===== src/rtl/nand_share_arbiter.sv =====
// Round-robin sequencer sharing one registered 2-input NAND among four switch-pair channels.
// Results and status are mirrored onto the EGO1 LED bank.
module nand_share_arbiter #(
    parameter int NCH         = 4,
    parameter int HOLD_CYCLES = 2
) (
    input  logic             clk,
    input  logic             rst,
    input  logic [NCH-1:0]   req,
    input  logic [2*NCH-1:0] sw_pin,
    output logic [NCH-1:0]   ack,
    output logic [1:0]       gnt_id,
    output logic             busy,
    output logic [15:0]      led_pin
);

    typedef enum logic [1:0] {
        IDLE,
        GRANT,
        EVAL,
        DONE
    } state_t;

    state_t     r_state;
    logic [3:0] r_cnt;
    logic [1:0] r_gnt;
    logic [1:0] r_last;
    logic       r_op_a;
    logic       r_op_b;
    logic [3:0] r_result;
    logic [3:0] r_valid;
    logic [3:0] r_ack;

    logic [1:0] w_pick;
    logic [1:0] w_idx;
    logic       w_found;

    // Rotating scan starting just past the last served channel.
    always_comb begin
        // NOTE: every output of this block gets a default first, so no path leaves it unassigned and no latch is inferred.
        w_pick  = r_last + 2'd1;
        w_idx   = r_last;
        w_found = 1'b0;
        for (int k = 1; k <= 4; k++) begin
            w_idx = r_last + 2'(k);
            if (!w_found && req[w_idx]) begin
                w_pick  = w_idx;
                w_found = 1'b1;
            end
        end
    end

    always_ff @(posedge clk) begin
        // NOTE: state updates use non-blocking assignments so every register samples pre-edge values.
        if (rst) begin
            r_state  <= IDLE;
            r_cnt    <= 4'd0;
            r_gnt    <= 2'd0;
            r_last   <= 2'd3;
            r_op_a   <= 1'b0;
            r_op_b   <= 1'b0;
            // NOTE: the stored results are deliberately cleared on reset so the LEDs go dark with it.
            r_result <= 4'd0;
            r_valid  <= 4'd0;
            r_ack    <= 4'd0;
        end else begin
            r_ack <= 4'd0;
            case (r_state)
                IDLE: begin
                    if (w_found) begin
                        r_gnt   <= w_pick;
                        r_state <= GRANT;
                    end
                end
                GRANT: begin
                    r_op_a  <= sw_pin[{r_gnt, 1'b0}];
                    r_op_b  <= sw_pin[{r_gnt, 1'b1}];
                    r_cnt   <= 4'd0;
                    r_state <= EVAL;
                end
                EVAL: begin
                    r_cnt <= r_cnt + 4'd1;
                    if (r_cnt == 4'(HOLD_CYCLES - 1)) begin
                        r_result[r_gnt] <= ~(r_op_a & r_op_b);
                        r_valid[r_gnt]  <= 1'b1;
                        r_ack           <= 4'b0001 << r_gnt;
                        r_state         <= DONE;
                    end
                end
                DONE: begin
                    r_last  <= r_gnt;
                    r_state <= IDLE;
                end
                default: r_state <= IDLE;
            endcase
        end
    end

    assign ack     = r_ack;
    assign gnt_id  = r_gnt;
    assign busy    = (r_state != IDLE);
    assign led_pin = {5'd0, r_gnt, busy,
                      r_valid[3], r_result[3], r_valid[2], r_result[2],
                      r_valid[1], r_result[1], r_valid[0], r_result[0]};

endmodule


===== config.mk =====
export PLATFORM = asap7
export DESIGN_NAME = nand_share_arbiter
export DESIGN_NICKNAME = d
export VERILOG_FILES = /design/src/rtl/nand_share_arbiter.sv
export SDC_FILE = /design/constraint.sdc
export NUM_CORES = 1
export LEC_CHECK = 0
export BUFFER_PORTS_ARGS = -buffer_cell BUFx2_ASAP7_75t_R
export CAP_MARGIN = 15
export CORE_MARGIN = 1
export CORE_UTILIZATION = 35
export CORNER = TC
export DETAILED_ROUTE_END_ITERATION = 8
export PLACE_DENSITY = 0.53
export SLEW_MARGIN = 20
export SYNTH_ARGS = -nofsm -noshare
export SYNTH_HDL_FRONTEND = slang
export SYNTH_SLANG_ARGS = --single-unit

===== constraint.sdc =====
# times in ps, capacitances in fF
create_clock -name clk -period 260 [get_ports clk]
set_input_delay 13 -clock clk [delete_from_list [all_inputs] [get_ports clk]]
set_output_delay 13 -clock clk [all_outputs]
set_load 5 [all_outputs]

==> flow_metrics.env, run 1 <==
export IMPL_avg_cell_area_syn_um2=0.1187
export IMPL_yosysMostFrequentCell="DFFHQNx1"
export IMPL_path_max_fanout=8
export IMPL_share_of_the_synthesized_area_in_the_top_cell_type_pct=35.50
export IMPL_tritoncts="done"
export IMPL_final_seq_area_um2=6.998
export IMPL_grt_first_pass_wirelength_um=617
export IMPL_peakVddDrop_v=0.003054
export IMPL_power_internal_uw=159.4
export IMPL_finalCriticalPeriod_ps=227.4
export IMPL_status="complete, no violations"
export IMPL_seq_area_frac_synth_pct=35.50
export IMPL_path_class="flip-flop to output pin"
export IMPL_critical_path_endpoint_type="output pin"
export IMPL_port_buffers=31
export IMPL_grtUsagem3_pct=10.85
export IMPL_number_of_maximum_capacitance_violations=0
export IMPL_post_synth_inst_count=166
export IMPL_drt_initial_violations=45
export IMPL_num_io_pins=37
export IMPL_slew_headroom_pct=70.83
export IMPL_clk_insertion_delay_late_ps=50
export IMPL_place_area_um2=22.92
export IMPL_synth_cell_area_um2=19.71
export IMPL_die_area_um2=90.33
export IMPL_setup_tns_final_ps=0
export IMPL_worst_slew_pin_transition_ps=93.33
export IMPL_route_detailed_drc=0
export IMPL_timing_critical_path_slowest_stage_cell="DFFHQNx1"
export IMPL_cp_arrival_ps=214
export IMPL_grt_ovfl_total=0
export IMPL_yosys_most_used_dff="DFFHQNx1"
export IMPL_net_count_reported_at_finish=212
export IMPL_flow_area_growth_from_synthesis_pct=18.12
export IMPL_clk_transition_reported_paths_ps=44
export IMPL_wl_per_cell_um=1.506
export IMPL_share_comb_of_total_power_pct=28.7
export IMPL_power_share_sequential_pct=51.1
export IMPL_use_m4_pct=2.205
export IMPL_routed_wirelength_um=378
export IMPL_yosys_register_bits=24
export IMPL_worstPathBufferInverterCount=2
export IMPL_num_fill_cells=295
export IMPL_cts_root_to_sink_buffers=2
export IMPL_global_route_layer_with_the_greatest_usage="M3"
export IMPL_clock_sink_count=24
export IMPL_rsz_0062_raised_after_global_routing="no"
export IMPL_timing_critical_path_cells="INVx1 -> BUFx2"
export IMPL_cell_at_the_root_of_the_clock_tree="BUFx2"
export IMPL_cts_htree_levels=1
export IMPL_grt_pass1_vias=1467
export IMPL_place_detailed_hpwl_um=304.9
export IMPL_antenna_cells=0
export IMPL_pre_cts_ws_ps=37.74
export IMPL_stdcell_area_um2=23.28
export IMPL_grt_start_max_net_pins=15
export IMPL_postSynth_asyncResetShare_pct=0
export IMPL_min_path_type="input pin to flip-flop"
export IMPL_setup_viol_count_final=0
export IMPL_start_util_pct=36.29
export IMPL_via_count=1485
export IMPL_final_hold_viol_count=0
export IMPL_yosys_warnings=1
export IMPL_synthDominantAreaCellType="DFFHQNx1"
export IMPL_cts_repair_resized=0
export IMPL_switchingPower_uw=80.89
export IMPL_gp_routability_congestion=0.5365
export IMPL_grt_util_all_layers_pct=5.330
export IMPL_worstSetupStartpointType="flip-flop"
export IMPL_use_m2_pct=10.70
export IMPL_dr_pass1_iters=3
export IMPL_synth_cell_types=30
export IMPL_die_width_um=9.504
export IMPL_final_max_slew_violation_count=0
export IMPL_die_h_um=9.504
export IMPL_finish_utilization_pct=42.86
export IMPL_rows=27
export IMPL_finClkSkew_ps=4.747
export IMPL_design_core_area_um2=54.33
export IMPL_worst_endpoint_required_ps=247
export IMPL_share_of_final_layout_standard_cells_stronger_than_drive_strength_1_pct=37.56
export IMPL_min_period_over_period_pct=87.45
export IMPL_yosys_top_cells_area="DFFHQNx1 36%, AND3x1 4.9%, INVx1 4.9%"
export IMPL_numCtsBuffers=3
export IMPL_power_leakage_uw=0.02016
export IMPL_pwr_density_cell_nw_per_um2=10320
export IMPL_route_detailed_vias_per_inst=5.916
export IMPL_multi_input_area_um2=10.07
export IMPL_worst_path_largest_cell_delay_ps=75
export IMPL_clock_power_share_pct=20.2
export IMPL_critical_path_top_delay_family="buffers and inverters"
export IMPL_power_switching_share_pct=33.67
export IMPL_ys_top_cells_by_count="24 x DFFHQNx1, 22 x INVx1, 11 x AND3x1, 11 x BUFx2"
export IMPL_final_setup_worst_slack_ps=32.63
export IMPL_max_freq_ghz=4.398
export IMPL_route_antenna_remaining_nets=0
flip-flops by register name (all words and copies together) (netlist names):
name	flops
gnt_id	2
r_op_a	1
r_state	2
r_valid	4
r_last	2
r_op_b	1
ack	4
r_cnt	4
r_result	4
area by class of cell:
cell class	count	area share, %
well taps	54	6.763
tie cells	5	0.9393
inverters	27	5.448
flip-flops and latches	24	30.06
clock inverters	1	0.3131
clock buffers	3	0.9393
multi-input cells	99	43.27
repair buffers	38	12.27
power groups by stage:
stage          logic, uW  registers (uW)  clock network, uW
2_1_floorplan       59.9             126                  0
3_3_place_gp        68.4             128                  0
3_5_place_dp        68.8             128                  0
4_1_cts             69.1             123               49.9
5_1_grt             72.1             123               52.1
6_report            68.9             123               48.6
layer usage:
layer | vias to the layer above | wire (um)
M1 | 613 | -
M2 | 769 | 146
M3 | 78 | 179
M4 | 25 | 31
M5 | 0 | 21
M6 | 0 | 0
M7 | - | 0
tightest hold or removal path: stages:
cell     delay (ps)
BUFx2            13
BUFx2            36
AOI21x1          14
cell families (layout without fill, tap and decap cells):
logic type | Yosys count | after routing | share of synthesized area [%]
compound gates | 35 | 35 | 20.71
simple gates | 63 | 63 | 29.59
xor+xnor | 1 | 1 | 0.8136
flops | 24 | 24 | 35.50
other cells | 1 | 5 | 0.2219
buf+inv | 42 | 69 | 13.17
what timing repair did:
item | 4_1_cts | 5_1_grt
hold endpoints to repair | 10 | 0
hold buffers | 1 | 0
setup buffers | 0 | 0
final timing paths:
kind                           startpoint  slack [ps]  cells past startpoint                       to
hold / removal                        rst           7                      3  r_valid[1]$_SDFFE_PP0P_
setup / recovery   gnt_id[1]$_SDFFE_PP0P_          33                      2                gnt_id[1]
hold reg to reg   r_valid[1]$_SDFFE_PP0P_          52                      1  r_valid[1]$_SDFFE_PP0P_
setup reg to reg  r_state[1]$_SDFFE_PP0P_          35                      3   gnt_id[0]$_SDFFE_PP0P_
layout by cell type (no fill, tap or decap):
master / n
AO221x2: 1
BUFx2: 35
NAND3x1: 1
XNOR2x2: 1
AO21x1: 10
AND4x1: 5
OR3x1: 7
AND2x2: 7
NAND2x1: 9
TIELOx1: 5
AO222x2: 2
OR2x2: 3
INVx1: 22
DFFHQNx1: 24
INVx2: 4
AOI211x1: 4
AND3x1: 11
AND4x2: 1
AO32x1: 2
OAI21x1: 1
NOR2x1: 10
AND3x2: 2
AND5x1: 1
BUFx3: 6
AOI21x1: 5
OA21x2: 7
OA211x2: 3
INVx3: 2
OR4x1: 6
stage by stage:
step | hold slack (ps) | total power (uW) | cells
finish | 6.697 | 240.3 | 251
global route | 7.414 | 247.6 | 251
CTS | 6.257 | 241.8 | 251
detailed placement | 53.97 | 196.7 | 246
global placement | 53.75 | 196.2 | 246
floorplan | 18.73 | 185.6 | 170
Note: power is estimated with default switching activity, not from simulation.
==> run 2, diff against run 1 <==
Settings changed: CORE_UTILIZATION 35 to 50, PLACE_DENSITY 0.53 to 0.72.
==> flow_metrics.env, run 2 (synthesis results as in run 1) <==
export IMPL_status="complete, no violations"
export IMPL_power_leakage_uw=0.02006
export IMPL_clock_sink_count=24
export IMPL_tritoncts="done"
export IMPL_finalCriticalPeriod_ps=224.7
export IMPL_worstSetupStartpointType="flip-flop"
export IMPL_cts_hold_buf=1
export IMPL_path_max_fanout=8
export IMPL_place_detailed_hpwl_um=286.6
export IMPL_min_path_type="input pin to flip-flop"
export IMPL_route_antenna_remaining_nets=0
export IMPL_route_detailed_drc=0
export IMPL_cell_at_the_root_of_the_clock_tree="BUFx2"
export IMPL_final_hold_viol_count=0
export IMPL_clk_transition_reported_paths_ps=40
export IMPL_mostFrequentLayoutCells="35 x BUFx2, 24 x DFFHQNx1, 22 x INVx1"
export IMPL_peakVddDrop_v=0.003213
export IMPL_finish_utilization_pct=62.21
export IMPL_most_common_library_cell_in_the_layout_ignoring_fill_and_taps="BUFx2"
export IMPL_via_count=1536
export IMPL_rows=22
export IMPL_gp_routability_congestion=0.5327
export IMPL_num_io_pins=37
export IMPL_post_cts_setup_buffer_count=0
export IMPL_worstSetupStartpoint="gnt_id[1]$_SDFFE_PP0P_"
export IMPL_route_detailed_vias_per_inst=6.400
export IMPL_min_period_over_period_pct=86.41
export IMPL_setup_viol_count_final=0
export IMPL_drt_initial_violations=45
export IMPL_path_class="flip-flop to output pin"
export IMPL_design_core_area_um2=36.89
export IMPL_grt_start_max_net_pins=15
export IMPL_worst_endpoint_required_ps=247
export IMPL_num_fill_cells=224
export IMPL_wl_per_cell_um=1.513
export IMPL_grt_ovfl_total=0
export IMPL_grt_pass1_vias=1440
export IMPL_critical_path_endpoint_type="output pin"
export IMPL_crit_path_end="led_pin[10]"
export IMPL_net_count_reported_at_finish=211
export IMPL_pwr_density_cell_nw_per_um2=10550
export IMPL_r2r_end="gnt_id[0]$_SDFFE_PP0P_"
export IMPL_dp_cells=235
export IMPL_share_of_final_layout_standard_cells_stronger_than_drive_strength_1_pct=37.24
export IMPL_dr_pass1_iters=4
export IMPL_die_h_um=8.278
export IMPL_ff2ff_setup_slack_ps=36
export IMPL_max_freq_ghz=4.451
export IMPL_final_max_slew_violation_count=0
export IMPL_m2_wire_length_um=138
export IMPL_die_area_um2=68.53
export IMPL_cts_root_to_sink_buffers=2
export IMPL_flow_area_growth_from_synthesis_pct=16.42
export IMPL_rr_startpoint="r_state[1]$_SDFFE_PP0P_"
export IMPL_cp_arrival_ps=212
export IMPL_setup_tns_final_ps=0
export IMPL_die_width_um=8.278
export IMPL_m3WireLength_um=172
export IMPL_worst_slew_pin_transition_ps=88.35
export IMPL_rsz_0062_raised_after_global_routing="no"
export IMPL_routed_wirelength_um=363
export IMPL_wl_m4_um=33
export IMPL_fin_cells=240
export IMPL_design_power_total_uw=242.0
export IMPL_number_of_maximum_capacitance_violations=0
export IMPL_grt_util_all_layers_pct=6.911
export IMPL_place_area_um2=22.54
export IMPL_grt_first_pass_wirelength_um=607
export IMPL_antenna_cells=0
export IMPL_worst_r2r_cell_count=3
export IMPL_slew_headroom_pct=72.39
export IMPL_cts_repair_resized=0
export IMPL_clk_insertion_delay_late_ps=50
export IMPL_stdcell_area_um2=22.95
export IMPL_start_util_pct=53.44
export IMPL_cts_htree_levels=1
export IMPL_port_buffers=31
export IMPL_finClkSkew_ps=4.614
export IMPL_numCtsBuffers=3
[run 2: changes by cell type in the layout (fill, tap and decap cells not counted)]
cell	previous run	this run
BUFx4f	0	1
BUFx3	6	5
INVx3	2	1
[run 2: critical path, cell delays in order (launching register included)]
cell,delay [ps]
DFFHQNx1,76
INVx1,45
BUFx2,41
[run 2: cell type report]
class / instances / area (um^2) / share of cell area, %
inverters: 27 / 1.268 / 5.527
repair buffers: 37 / 2.770 / 12.07
tie cells: 5 / 0.2187 / 0.9530
clock buffers: 4 / 0.3353 / 1.461
flip-flops and latches: 24 / 6.998 / 30.50
well taps: 44 / 1.283 / 5.591
multi-input cells: 99 / 10.07 / 43.90
[run 2: how the worst min path moves through the flow]
stage	start	end	slack (ps)	depth (start not counted)
final	rst	r_state[1]$_SDFFE_PP0P_	11	3
after global routing	rst	r_state[1]$_SDFFE_PP0P_	10	3
after CTS	rst	r_state[1]$_SDFFE_PP0P_	10	3
after detailed placement	r_valid[1]$_SDFFE_PP0P_	r_valid[1]$_SDFFE_PP0P_	54	1
after global placement	r_valid[0]$_SDFFE_PP0P_	r_valid[0]$_SDFFE_PP0P_	53	1
after floorplan	rst	r_last[0]$_SDFFE_PP1P_	19	1
[run 2: through the flow]
step                      hold WS (ps)  setup WS (ps)
after CTS                        9.864          34.51
final                            11.09          35.35
after global placement           53.20          40.70
after detailed placement         53.87          38.08
after floorplan                  18.73          30.93
after global routing             10.34          25.12
[run 2: per-layer routing]
layer | global-route usage, % | vias to the layer above | share of wire, %
M1 | - | 611 | -
M2 | 14.24 | 809 | 38
M3 | 13.75 | 89 | 47
M4 | 2.764 | 27 | 9.1
M5 | 2.899 | 0 | 5.2
M6 | 0 | 0 | 0
M7 | 0 | - | 0
[run 2: power by group]
part           switching, uW  leakage [uW]  internal [uW]  total, uW
logic                   37.9        0.0144           29.0       67.0
clock network           32.5      0.000341           19.0       51.5
registers               7.64       0.00528            116        124
==> run 3, diff against run 2 <==
Settings changed: CELL_PAD_IN_SITES_DETAIL_PLACEMENT from default to 0, CELL_PAD_IN_SITES_GLOBAL_PLACEMENT from default to 1, CORE_UTILIZATION 50 to 41, PLACE_DENSITY 0.72 to 0.77.
==> flow_metrics.env, run 3 (synthesis results as in run 1) <==
export IMPL_critical_path_endpoint_type="flip-flop"
export IMPL_grt_start_max_net_pins=14
export IMPL_route_detailed_drc=0
export IMPL_via_count=1486
export IMPL_worst_r2r_cell_count=3
export IMPL_power_leakage_uw=0.01999
export IMPL_ff2ff_setup_slack_ps=36
export IMPL_max_freq_ghz=4.467
export IMPL_min_period_over_period_pct=86.11
export IMPL_cts_htree_levels=1
export IMPL_wl_per_cell_um=1.502
export IMPL_rr_startpoint="r_cnt[1]$_SDFFE_PP0P_"
export IMPL_tritoncts="done"
export IMPL_die_area_um2=79.80
export IMPL_m3WireLength_um=183
export IMPL_slew_headroom_pct=72.36
export IMPL_cts_hold_buf=0
export IMPL_most_common_library_cell_in_the_layout_ignoring_fill_and_taps="BUFx2"
export IMPL_grt_util_all_layers_pct=5.750
export IMPL_route_detailed_vias_per_inst=6.065
export IMPL_clk_insertion_delay_late_ps=49
export IMPL_numCtsBuffers=3
export IMPL_cell_at_the_root_of_the_clock_tree="BUFx2"
export IMPL_worstHoldStart="rst"
export IMPL_dr_pass1_iters=3
export IMPL_peakVddDrop_v=0.002422
export IMPL_hold_path_endpoint="r_valid[0]$_SDFFE_PP0P_"
export IMPL_grt_pass1_vias=1437
export IMPL_setup_tns_final_ps=0
export IMPL_flow_area_growth_from_synthesis_pct=16.94
export IMPL_finalCriticalPeriod_ps=223.9
export IMPL_hold_depth=3
export IMPL_port_buffers=31
export IMPL_place_detailed_hpwl_um=292.9
export IMPL_pwr_density_cell_nw_per_um2=10490
export IMPL_routed_wirelength_um=368
export IMPL_m2_wire_length_um=134
export IMPL_final_max_slew_violation_count=0
export IMPL_die_width_um=8.933
export IMPL_rows=25
export IMPL_num_io_pins=37
export IMPL_gp_routability_congestion=0.4961
export IMPL_path_max_fanout=12
export IMPL_drt_initial_violations=34
export IMPL_antenna_cells=0
export IMPL_post_cts_setup_buffer_count=0
export IMPL_cp_arrival_ps=261
export IMPL_worst_endpoint_required_ps=297
export IMPL_critical_path_top_delay_family="simple AND/OR/NAND/NOR gates"
export IMPL_finClkSkew_ps=4.390
export IMPL_final_hold_viol_count=0
export IMPL_die_h_um=8.933
export IMPL_cts_root_to_sink_buffers=2
export IMPL_finish_utilization_pct=49.80
export IMPL_min_path_type="input pin to flip-flop"
export IMPL_wl_m4_um=25
export IMPL_grt_first_pass_wirelength_um=581
export IMPL_number_of_maximum_capacitance_violations=0
export IMPL_timing_critical_path_cells="AND4x1 -> AND3x2 -> AND4x2"
export IMPL_r2r_end="ack[2]$_SDFF_PP0_"
export IMPL_worst_path_largest_cell_delay_ps=76
export IMPL_net_count_reported_at_finish=210
export IMPL_status="complete, no violations"
export IMPL_timing_critical_path_slowest_stage_cell="DFFHQNx1"
export IMPL_grt_ovfl_total=0
export IMPL_worstPathBufferInverterCount=0
export IMPL_cts_repair_resized=0
export IMPL_clk_transition_reported_paths_ps=40
export IMPL_setup_viol_count_final=0
export IMPL_mostFrequentLayoutCells="34 x BUFx2, 24 x DFFHQNx1, 22 x INVx1"
export IMPL_route_antenna_remaining_nets=0
export IMPL_worst_slew_pin_transition_ps=88.43
export IMPL_design_core_area_um2=46.29
export IMPL_clock_sink_count=24
export IMPL_share_of_final_layout_standard_cells_stronger_than_drive_strength_1_pct=36.92
export IMPL_dp_cells=241
export IMPL_worstSetupStartpointType="flip-flop"
export IMPL_hold_slack_ps=2.110
export IMPL_start_util_pct=42.58
export IMPL_path_class="flip-flop to flip-flop"
export IMPL_fin_cells=245
export IMPL_rsz_0062_raised_after_global_routing="no"
run 3: report_power, final:
part | leakage (uW) | internal, uW | switching [uW] | total, uW
Sequential | 0.00528 | 116 | 7.45 | 123
Combinational | 0.0144 | 28.9 | 38.0 | 66.9
Clock | 0.000341 | 19.0 | 32.5 | 51.4
Total | 0.0200 | 164 | 78.0 | 242
run 3: worst max-delay path by stage:
stage                           start                  endpoint  slack, ps  cells past startpoint
2_1_floorplan  r_last[0]$_SDFFE_PP1P_    gnt_id[0]$_SDFFE_PP0P_         31                      5
3_5_place_dp   gnt_id[0]$_SDFFE_PP0P_       r_op_b$_SDFFE_PP0P_         39                      4
4_1_cts         r_cnt[1]$_SDFFE_PP0P_         ack[2]$_SDFF_PP0_         35                      3
6_report        r_cnt[1]$_SDFFE_PP0P_         ack[2]$_SDFF_PP0_         36                      3
3_3_place_gp   gnt_id[0]$_SDFFE_PP0P_       r_op_a$_SDFFE_PP0P_         40                      4
5_1_grt         r_cnt[1]$_SDFFE_PP0P_  r_result[0]$_SDFFE_PP0P_         28                      4
run 3: tightest hold or removal path: stages:
cell	delay, ps
BUFx2	15
BUFx3	29
AOI21x1	13
run 3: final cells by class:
| type | instances | area, um^2 |
|---|---|---|
| fill | 266 | 23.24 |
| multi-input combinational | 99 | 10.07 |
| sequential | 24 | 6.998 |
| timing repair buffer | 36 | 2.697 |
| tap | 50 | 1.458 |
| inverter | 27 | 1.268 |
| clock buffer | 4 | 0.3353 |
| tie | 5 | 0.2187 |
run 3: routing by layer:
| metal | track usage (%) | up-vias | part of all wire [%] |
|---|---|---|---|
| M4 | 2.361 | 30 | 6.8 |
| M5 | 2.527 | 0 | 6.5 |
| M2 | 11.04 | 767 | 36 |
| M3 | 12.05 | 80 | 50 |
| M1 | - | 609 | - |
| M6 | 0 | 0 | 0 |
| M7 | 0 | - | 0 |
run 3: per-stage QoR:
| stage | power, uW | setup slack [ps] | cell area, um^2 |
|---|---|---|---|
| final | 241.7 | 36.12 | 23.05 |
| after global routing | 248.7 | 28.18 | 23.05 |
| after CTS | 243.5 | 35.22 | 23.05 |
| after detailed placement | 195.6 | 38.62 | 22.72 |
| after global placement | 194.7 | 40.29 | 22.72 |
| after floorplan | 185.6 | 30.93 | 19.89 |
